$ cat config.mk
export PLATFORM = asap7
export DESIGN_NAME = mult_accum
export DESIGN_NICKNAME = d
export VERILOG_FILES = /design/src/rtl/mult_accum.sv
export SDC_FILE = /design/constraint.sdc
export NUM_CORES = 1
export LEC_CHECK = 0
export ABC_AREA = 1
export BUFFER_PORTS_ARGS = -buffer_cell BUFx2_ASAP7_75t_R
export CORE_MARGIN = 1.5
export CORE_UTILIZATION = 60
export CORNER = WC
export CTS_BUF_LIST = BUFx8_ASAP7_75t_R
export DETAILED_ROUTE_END_ITERATION = 7
export PLACE_DENSITY_LB_ADDON = 0.3
export RECOVER_POWER = 25
export SETUP_SLACK_MARGIN = 10.0
export SLEW_MARGIN = 20
export SYNTH_ARGS = -nofsm -noshare
export SYNTH_HDL_FRONTEND = slang
export SYNTH_SLANG_ARGS = --single-unit
$ cat constraint.sdc
# times in ps, capacitances in fF
create_clock -name clk -period 1015 [get_ports clk]
set_input_delay 101.5 -clock clk [delete_from_list [all_inputs] [get_ports clk]]
set_output_delay 101.5 -clock clk [all_outputs]
set_load 2 [all_outputs]
$ cat src/rtl/mult_accum.sv
// Batch multiply-accumulate: sums COUNT unsigned products from `mult` and presents
// the wrapped sum plus a sticky overflow flag on a valid/ready output handshake.
module mult_accum #(
  parameter int unsigned PROD_W = 64,
  parameter int unsigned ACC_W  = 72,
  parameter int unsigned COUNT  = 4,
  parameter int unsigned CNT_W  = 8
) (
  input  logic              clk,
  input  logic              rst_n,
  input  logic              clear,
  input  logic              in_valid,
  output logic              in_ready,
  input  logic [PROD_W-1:0] s,
  output logic              out_valid,
  input  logic              out_ready,
  output logic [ACC_W-1:0]  acc_out,
  output logic              overflow,
  output logic [CNT_W-1:0]  batch_cnt
);

  if (ACC_W < PROD_W) begin : g_bad_acc_w
    $error("mult_accum: ACC_W must be >= PROD_W");
  end
  if (COUNT < 1 || (64'd1 << CNT_W) <= 64'(COUNT)) begin : g_bad_count
    $error("mult_accum: COUNT must be >= 1 and fit in CNT_W bits");
  end

  typedef enum logic [0:0] {StAccum, StHold} state_e;

  state_e             state_q;
  logic [ACC_W-1:0]   acc_q;
  logic [CNT_W-1:0]   cnt_q;
  logic               ov_q;
  logic               out_valid_q;
  logic               accept;
  logic               last;
  logic [ACC_W:0]     sum;

  // in_ready depends only on state and reset, never on in_valid.
  assign in_ready = rst_n && (state_q == StAccum);
  assign accept   = in_valid && in_ready;
  assign last     = (cnt_q == CNT_W'(COUNT - 1));
  // One extra bit captures the carry that sets the sticky overflow.
  assign sum      = {1'b0, acc_q} + {{(ACC_W + 1 - PROD_W){1'b0}}, s};

  always_ff @(posedge clk) begin
    if (!rst_n || clear) begin
      state_q     <= StAccum;
      acc_q       <= '0;
      cnt_q       <= '0;
      ov_q        <= 1'b0;
      out_valid_q <= 1'b0;
    end else begin
      case (state_q)
        StAccum: begin
          if (accept) begin
            acc_q <= sum[ACC_W-1:0];
            cnt_q <= cnt_q + 1'b1;
            if (sum[ACC_W]) ov_q <= 1'b1;
            if (last) begin
              state_q     <= StHold;
              out_valid_q <= 1'b1;
            end
          end
        end
        StHold: begin
          if (out_ready) begin
            state_q     <= StAccum;
            acc_q       <= '0;
            cnt_q       <= '0;
            ov_q        <= 1'b0;
            out_valid_q <= 1'b0;
          end
        end
        default: begin
          state_q     <= StAccum;
          out_valid_q <= 1'b0;
        end
      endcase
    end
  end

  assign out_valid = out_valid_q;
  assign acc_out   = acc_q;
  assign overflow  = ov_q;
  assign batch_cnt = cnt_q;

endmodule

==> impl_metrics.ini, run 1 <==
[outcome]
status = finished clean

[place]
gp_congestion = 0.6151
dpl.hpwl_mm = 3.395
placed_cells = 1843
port_buffers = 151

[run]
cap_viol_max_count = 0

[worst_setup_path]
cp.required_ps = 1080
cp-end-kind = register
critPathLaunchType = register
critPathMaxFanout = 23
criticalPathCategory = register to register
rrSetupSlack_ps = 432
worstPathArrival_ps = 647

[detailed_routing]
vias = 13400
vias_per_cell = 7.187
routedWlPerCell_microns = 2.139
final_antenna_net_count = 0
firstDrtPassIters = 4
drt_wl_total_mm = 3.989
drt_iter0_drc = 160
drc_errors = 0

[sta]
fin_skew_ps = 7.838
grt_setup_unrepaired = false
layout_min_cycle_time_ps = 582.6
setup_violations = 0
hold_viol = 0
fin_setup_tns_ps = 0
worst_pin_slew_ps = 231.2
post-route-period-util_pct = 57.40
relSlewSlack_pct = 27.77
max_freq_mhz = 1716
slew_viol_final = 0

[clock_tree]
cts_setup_buffers = 0
clk_root_buffer_cell = BUFx8
cts_sinks = 83
cts_buffer_depth = 2
cts_tree = done
ctsHoldBuffers = 0
htree_levels = 3
cts_buffers = 9
post_cts_resized = 0
insertion_delay_ps = 84
clk_pin_slew_ps = 30

[global_route]
grt_pass1_wl_mm = 6.162
grt_use_total_pct = 12.37
grt-ovfl-total = 0
grt_max_degree = 66
grt_pass1_vias = 12230

[layout]
drive_above_1_share_pct = 26.53
area_growth_syn_to_layout_pct = 10.09
stdcell_count = 1865
diodes = 0
nNetsFinal = 1810

[pwr]
power_density_nw_per_um2 = 1218
leakage_nw = 2324
vdd_drop_max_v = 0.0009422

[die]
die_y_microns = 19.56
start_util_pct = 61.50
die_area_sq_um = 382.8
fp.dieW_microns = 19.56
ios = 152
rows = 60
fp.coreArea_sq_um = 267.7

[synth]
ys_seq_area_share_pct = 14.70
synth.area.top_cells = AOI21x1, DFFHQNx1, NAND2x1
async_flop_share_pct = 0
synth_top_cell_area_share_pct = 16.30
syn_inst = 1597
syn_area_per_cell_sq_um = 0.1031
synth_fp_nets = 1667
synth.most_common_cell = INVx1
ys_ff_latch = 83
synth_common_cells = INVx1, NAND2x1, AOI21x1
yosysWarnings = 1
syn_area_sq_um = 164.6
synth_top_flop_cell = DFFHQNx1
synth_area_leader_cell = AOI21x1
ys_types = 37

[hold_path]
hp-class = input pin to register
power breakdown:
group	leakage [nW]	internal, mW	switching, mW	total, mW
Sequential	212	0.0782	0.00175	0.0801
Combinational	2070	0.0278	0.0465	0.0764
Clock	43.8	0.0279	0.0362	0.0642
Total	2320	0.134	0.0845	0.221
state kept, by name, summed over array words and instances (netlist names):
name,flops
acc_out,72
batch_cnt,8
out_valid,1
overflow,1
state_q,1
worst max-delay path, stage by stage (launching register included):
cell and delay, ps:
DFFHQNx1 131, AND3x1 71, INVx3 54, AND2x2 55, INVx1 43, BUFx6f 46
BUFx6f 32, AND4x1 51, AOI21x1 23, AND2x2 38, NOR2x2 15
path summary, 6_finish.rpt:
check | cells after the start | startpoint | endpoint
worst max-delay path | 10 | state_q$_SDFF_PP0_ | acc_out[68]$_SDFFE_PP0P_
worst min register to register | 1 | overflow$_SDFFE_PP0P_ | overflow$_SDFFE_PP0P_
worst max register to register | 10 | state_q$_SDFF_PP0_ | acc_out[68]$_SDFFE_PP0P_
worst min-delay path | 3 | out_ready | state_q$_SDFF_PP0_
cell type report:
| type | instances | area (sq um) |
|---|---|---|
| multi-input combinational | 1170 | 123.3 |
| fill | 1551 | 86.46 |
| sequential | 83 | 24.20 |
| inverter | 315 | 14.39 |
| timing repair buffer | 161 | 12.66 |
| tap | 120 | 3.499 |
| clock inverter | 7 | 1.618 |
| clock buffer | 9 | 1.575 |
kinds of logic (layout without fill, tap and decap cells):
| family | after synthesis | count (layout) | synth area share, % |
|---|---|---|---|
| fa+ha+maj | 6 | 6 | 0.5225 |
| simple gates | 573 | 573 | 31.67 |
| buf+inv | 344 | 492 | 10.41 |
| compound gates | 506 | 506 | 34.34 |
| xor+xnor | 85 | 85 | 8.361 |
| flops | 83 | 83 | 14.70 |
per-stage QoR:
| stage | total power [mW] | setup WS (ps) | utilization, % | hold slack, ps | cell area (sq um) |
|---|---|---|---|---|---|
| after floorplan | 0.1434 | 469.7 | - | 74.13 | 164.6 |
| after global placement | 0.1573 | 405.8 | 66.12 | 76.14 | 177.0 |
| after detailed placement | 0.1580 | 395.5 | 66.12 | 78.30 | 177.0 |
| after CTS | 0.2195 | 407.7 | 67.31 | 66.88 | 180.2 |
| after global routing | 0.2268 | 403.9 | 67.70 | 67.45 | 181.2 |
| final | 0.2207 | 432.4 | 67.70 | 69.65 | 181.2 |
cell usage in the layout, fill, tap and decap left out, types with 40 or more instances in the layout:
master	instances
AOI21x1	230
AND2x2	96
AO21x1	77
BUFx2	154
INVx1	280
NOR2x1	168
OAI21x1	162
DFFHQNx1	83
NAND2x1	231
XNOR2x2	40
metal layers:
metal / part of all wire, % / track usage [%] / vias up / wire, microns
M4: 14 / 2.972 / 97 / 576
M2: 36 / 30.47 / 7081 / 1452
M3: 46 / 24.23 / 943 / 1851
M5: 2.7 / 2.471 / 0 / 109
M1: - / - / 5282 / -
M7: 0 / 0 / - / 0
M6: 0 / 0 / 0 / 0
Power figures use the tool's default switching activity.
==> inputs of run 2 (changes only) <==
Settings changed: CORE_UTILIZATION 60 to 55.
Clock period 1015 ps to 480 ps, I/O delays scaled along.
==> impl_metrics.ini, run 2 (synthesized netlist as in run 1, its figures left out) <==
[sta]
post-route-period-util_pct = 110.8
hold_viol = 0
setup_violations = 56
max_freq_mhz = 1880
fin_ws_ps = -51.79
layout_min_cycle_time_ps = 531.8
grt_setup_unrepaired = true
fin_skew_ps = 6.248
relSlewSlack_pct = 33.16
slew_viol_final = 0
worst_pin_slew_ps = 213.9

[global_route]
grt_pass1_wl_mm = 6.777
grt_use_total_pct = 12.73
grt-ovfl-total = 0
grt_max_degree = 66
grt_pass1_vias = 13930

[place]
dpl_worst_slack_ps = -52.50
placed_cells = 2169
port_buffers = 151
gp_congestion = 0.6241
placed_area_sq_um = 202.3
dpl.hpwl_mm = 3.673

[worst_setup_path]
cp.required_ps = 540
cp-end-kind = register
worstPathArrival_ps = 592
path_buf_inv = 4
critPathMaxFanout = 3
crit_path_top_delay_cell = DFFHQNx1
criticalPathCategory = register to register
worst_path_most_repeated_cell = AOI21x1
path_cells = INVx2 > BUFx3 > NOR2x1 > AOI21x1 > INVx1 > OAI21x1 > AOI21x1 > OAI21x1 > INVx1 > OAI21x1 > AOI21x1 > AOI21x1 > NAND2x1 > AOI21x1
critPathLaunchType = register
slowest_delay_ps = 98
crit_family = compound AO/OA/AOI/OAI gates

[pwr]
pwr-share-seq_pct = 34.0
power_density_nw_per_um2 = 2348
power.share.clock_pct = 26.9
finalPower_mw = 0.4956
leakage_nw = 3021
p_sw_share_pct = 37.75
comb_power_share_pct = 39.2
vdd_drop_max_v = 0.001198
p_switching_mw = 0.1871
p_int_mw = 0.3055

[clock_tree]
cts_buffers = 9
cts_buffer_depth = 2
cts_tree = done
insertion_delay_ps = 83
clk_root_buffer_cell = BUFx8
cts_sinks = 83
clk_pin_slew_ps = 30
htree_levels = 3

[layout]
fin_area_sq_um = 211.0
diodes = 0
layout_commonest_cell = BUFx2
multiInputGateArea_sq_um = 124.9
area_growth_syn_to_layout_pct = 28.19
seq_area_sq_um = 24.20
drive_above_1_share_pct = 41.52
layout_common_cells = BUFx2, INVx1, AOI21x1, NAND2x1, OAI21x1
largest_register_ff_count = 72
nNetsFinal = 2175
final_core_utilization_pct = 71.80
nFillCells = 1580
stdcell_count = 2236

[die]
fp.dieW_microns = 20.30
rows = 63
start_util_pct = 56.01
fp.coreArea_sq_um = 293.9
die_area_sq_um = 412.1
ios = 152
die_y_microns = 20.30

[detailed_routing]
routedWlPerCell_microns = 1.961
firstDrtPassIters = 3
drt_iter0_drc = 163
drc_errors = 0
drt_wl_total_mm = 4.384
final_antenna_net_count = 0
vias = 15050
vias_per_cell = 6.730

[run]
cap_viol_max_count = 0

[outcome]
failed_checks = negative setup slack
status = finished, violations left

[hold_path]
hp-class = input pin to register
## run 2: changes by cell type in the layout (fill, tap and decap cells not counted), sizes merged
cell and delta:
BUF +365, CKINVDC -3, INV +3
## run 2: final cells by class
cell class	instances	area share [%]
inverters	315	7.019
flip-flops and latches	83	11.47
multi-input cells	1170	59.18
clock inverters	7	0.4560
clock buffers	9	0.7462
repair buffers	526	19.39
well taps	126	1.741
## run 2: stage by stage
stage	TNS, ps	hold WS (ps)
6_report	-1882	20.23
5_1_grt	-2700	18.52
4_1_cts	-1346	17.23
3_5_place_dp	-1576	81.41
3_3_place_gp	-1200	80.25
2_1_floorplan	-561.0	73.48
## run 2: timing repair
action,CTS,global route
resized for setup,40,28
hold buffers,0,0
setup buffers,31,29
pin swaps,67,66
hold endpoints to repair,0,0
setup endpoints to repair,57,60
## run 2: worst register-to-register path, delay by kind of cell, from the launching register on
kind                   cells  stage delay [ps]
buffers and inverters      4              120
DFF                        1               98
and+or+nand+nor            2               38
AOI/OAI and AO/OA          8              255
## run 2: routing by layer
layer  up-vias  wire length (microns)  track usage, %
M7           -                      0               0
M5           0                     97           2.227
M2        7931                   1542           30.08
M6           0                      0               0
M4         103                    616           2.954
M3        1002                   2127           26.19
M1        6012                      -               -
## run 2: final timing paths
kind,from,end,slack [ps],cells after the start
worst max-delay path,acc_out[6]$_SDFFE_PP0P_,acc_out[49]$_SDFFE_PP0P_,-52,14
worst min-delay path,out_ready,state_q$_SDFF_PP0_,20,3
worst max register to register,acc_out[6]$_SDFFE_PP0P_,acc_out[49]$_SDFFE_PP0P_,-52,14
worst min register to register,overflow$_SDFFE_PP0P_,overflow$_SDFFE_PP0P_,82,1
## run 2: power by group through the flow
stage	Combinational, mW	Sequential [mW]	Clock (mW)
after detailed placement	0.185	0.174	0
after floorplan	0.127	0.175	0
final	0.194	0.168	0.133
after CTS	0.191	0.168	0.133
after global routing	0.202	0.168	0.139
after global placement	0.183	0.174	0
==> inputs of run 3 (changes only) <==
Settings changed: PLACE_DENSITY set to 0.91, PLACE_DENSITY_LB_ADDON 0.3 to not set.
==> impl_metrics.ini, run 3 (synthesized netlist as in run 1, its figures left out) <==
[clock_tree]
cts_buffer_depth = 2
htree_levels = 3
cts_sinks = 83
insertion_delay_ps = 85
clk_root_buffer_cell = BUFx8
clk_pin_slew_ps = 31
cts_buffers = 9
cts_tree = done

[die]
fp.dieW_microns = 20.30
rows = 63
fp.coreArea_sq_um = 293.9
start_util_pct = 56.01
ios = 152
die_area_sq_um = 412.1
die_y_microns = 20.30

[sta]
worst_pin_slew_ps = 227.0
fin_setup_tns_ps = -2487
layout_min_cycle_time_ps = 547.3
setup_violations = 57
hold_viol = 0
fin_skew_ps = 5.876
relSlewSlack_pct = 29.05
fin_ws_ps = -67.29
grt_setup_unrepaired = true
slew_viol_final = 0
hold_slack_ps = 10.78
max_freq_mhz = 1827
post-route-period-util_pct = 114.0

[outcome]
failed_checks = negative setup slack
status = finished, violations left

[layout]
area_growth_syn_to_layout_pct = 27.07
nNetsFinal = 2153
layout_commonest_cell = BUFx2
layout_common_cells = BUFx2, INVx1, AOI21x1, NAND2x1, NOR2x1
multiInputGateArea_sq_um = 124.9
nFillCells = 1091
largest_register_ff_count = 72
final_core_utilization_pct = 71.17
drive_above_1_share_pct = 41.00
diodes = 0
seq_area_sq_um = 24.20

[pwr]
leakage_nw = 2971
power_density_nw_per_um2 = 2401
vdd_drop_max_v = 0.001464
finalPower_mw = 0.5022

[worst_setup_path]
critPathLaunchType = register
path_cells = XOR2x2 > NOR2x2 > NAND2x2 > INVx3 > NAND2x1 > INVx1 > AOI21x1 > OAI21x1 > AOI21x1 > OAI21x1 > AOI21x1 > NAND2x1 > AOI21x1
criticalPathCategory = register to register
rrSetupSlack_ps = -67
cp-end-kind = register
r2r_cells = 13
worstReg2RegEnd = acc_out[54]$_SDFFE_PP0P_
worst_path_most_repeated_cell = AOI21x1
slowest_delay_ps = 113
cp.required_ps = 541
crit_path_top_delay_cell = DFFHQNx1
critPathMaxFanout = 4
worstPathArrival_ps = 608
timing.rr.start = acc_out[11]$_SDFFE_PP0P_

[detailed_routing]
final_antenna_net_count = 0
drt_iter0_drc = 262
vias = 16630
vias_per_cell = 7.513
routedWlPerCell_microns = 2.453
drc_errors = 0
drt_wl_total_mm = 5.430
firstDrtPassIters = 4

[global_route]
grt_use_total_pct = 14.48
grt_max_degree = 66
grt-ovfl-total = 0
grt_pass1_wl_mm = 7.635
grt_pass1_vias = 15240

[place]
dpl.hpwl_mm = 3.804
gp_congestion = 0.6418
port_buffers = 151
dpl_worst_slack_ps = -43.09

[hold_path]
min_path_cells = 3
min_to = state_q$_SDFF_PP0_
hp-class = input pin to register
hp-start = out_ready

[run]
cap_viol_max_count = 0
[run 3: cell types whose count changed in the layout (fill, tap and decap cells not counted), sizes merged]
cell	previous run	this run
BUF	535	513
CKINVDC	1	2
INV	321	320
[run 3: cell type report]
cell class	count	share of cell area, %
clock buffer	9	0.7527
clock inverter	7	0.5436
inverter	315	7.095
multi-input combinational	1170	59.72
sequential	83	11.57
tap	126	1.756
timing repair buffer	504	18.57
[run 3: worst max path at each step]
stage                                  start                        to  slack [ps]  cells past startpoint
floorplan            acc_out[0]$_SDFFE_PP0P_  acc_out[62]$_SDFFE_PP0P_         -39                     13
global placement                        s[0]  acc_out[54]$_SDFFE_PP0P_         -36                     15
detailed placement                      s[0]  acc_out[46]$_SDFFE_PP0P_         -43                     16
CTS                  acc_out[0]$_SDFFE_PP0P_  acc_out[46]$_SDFFE_PP0P_         -42                     14
global route         acc_out[8]$_SDFFE_PP0P_  acc_out[61]$_SDFFE_PP0P_         -74                     12
finish              acc_out[11]$_SDFFE_PP0P_  acc_out[54]$_SDFFE_PP0P_         -67                     13
[run 3: routing by layer]
| metal | global-route usage [%] | wire [microns] | part of all wire [%] | up-vias |
|---|---|---|---|---|
| M6 | 0 | 13 | 0.24 | 2 |
| M4 | 4.889 | 882 | 16 | 437 |
| M1 | - | - | - | 5967 |
| M5 | 5.495 | 396 | 7.3 | 14 |
| M3 | 30.81 | 2628 | 48 | 1807 |
| M2 | 28.96 | 1506 | 28 | 8407 |
| M7 | 0.1374 | 3 | 0.055 | - |
[run 3: critical path: cells and delay by family (launching register included)]
kind,cells,cell delay [ps]
AND/OR/NAND/NOR,4,113
XOR/XNOR,1,79
flip-flops,1,113
AO/OA/AOI/OAI,6,172
buffers and inverters,2,42
[run 3: repair_timing]
action	in CTS	in global routing
endpoints found under the hold margin	0	0
endpoints found under the setup margin	55	61
pin swaps	76	81
resized for setup	32	44
setup buffers	33	28
hold buffers	0	0
[run 3: report_power, final]
part | leakage, nW | internal [mW] | switching [mW]
logic | 2720 | 0.0806 | 0.116
clock network | 42.0 | 0.0577 | 0.0770
registers | 212 | 0.165 | 0.00302
total | 2970 | 0.304 | 0.196
[run 3: per-stage QoR]
step | std cells | cell area, sq um
after global placement | 2152 | 200.8
after floorplan | 1597 | 165.0
after global routing | 2214 | 209.2
final | 2214 | 209.2
after detailed placement | 2152 | 200.8
after CTS | 2200 | 206.8
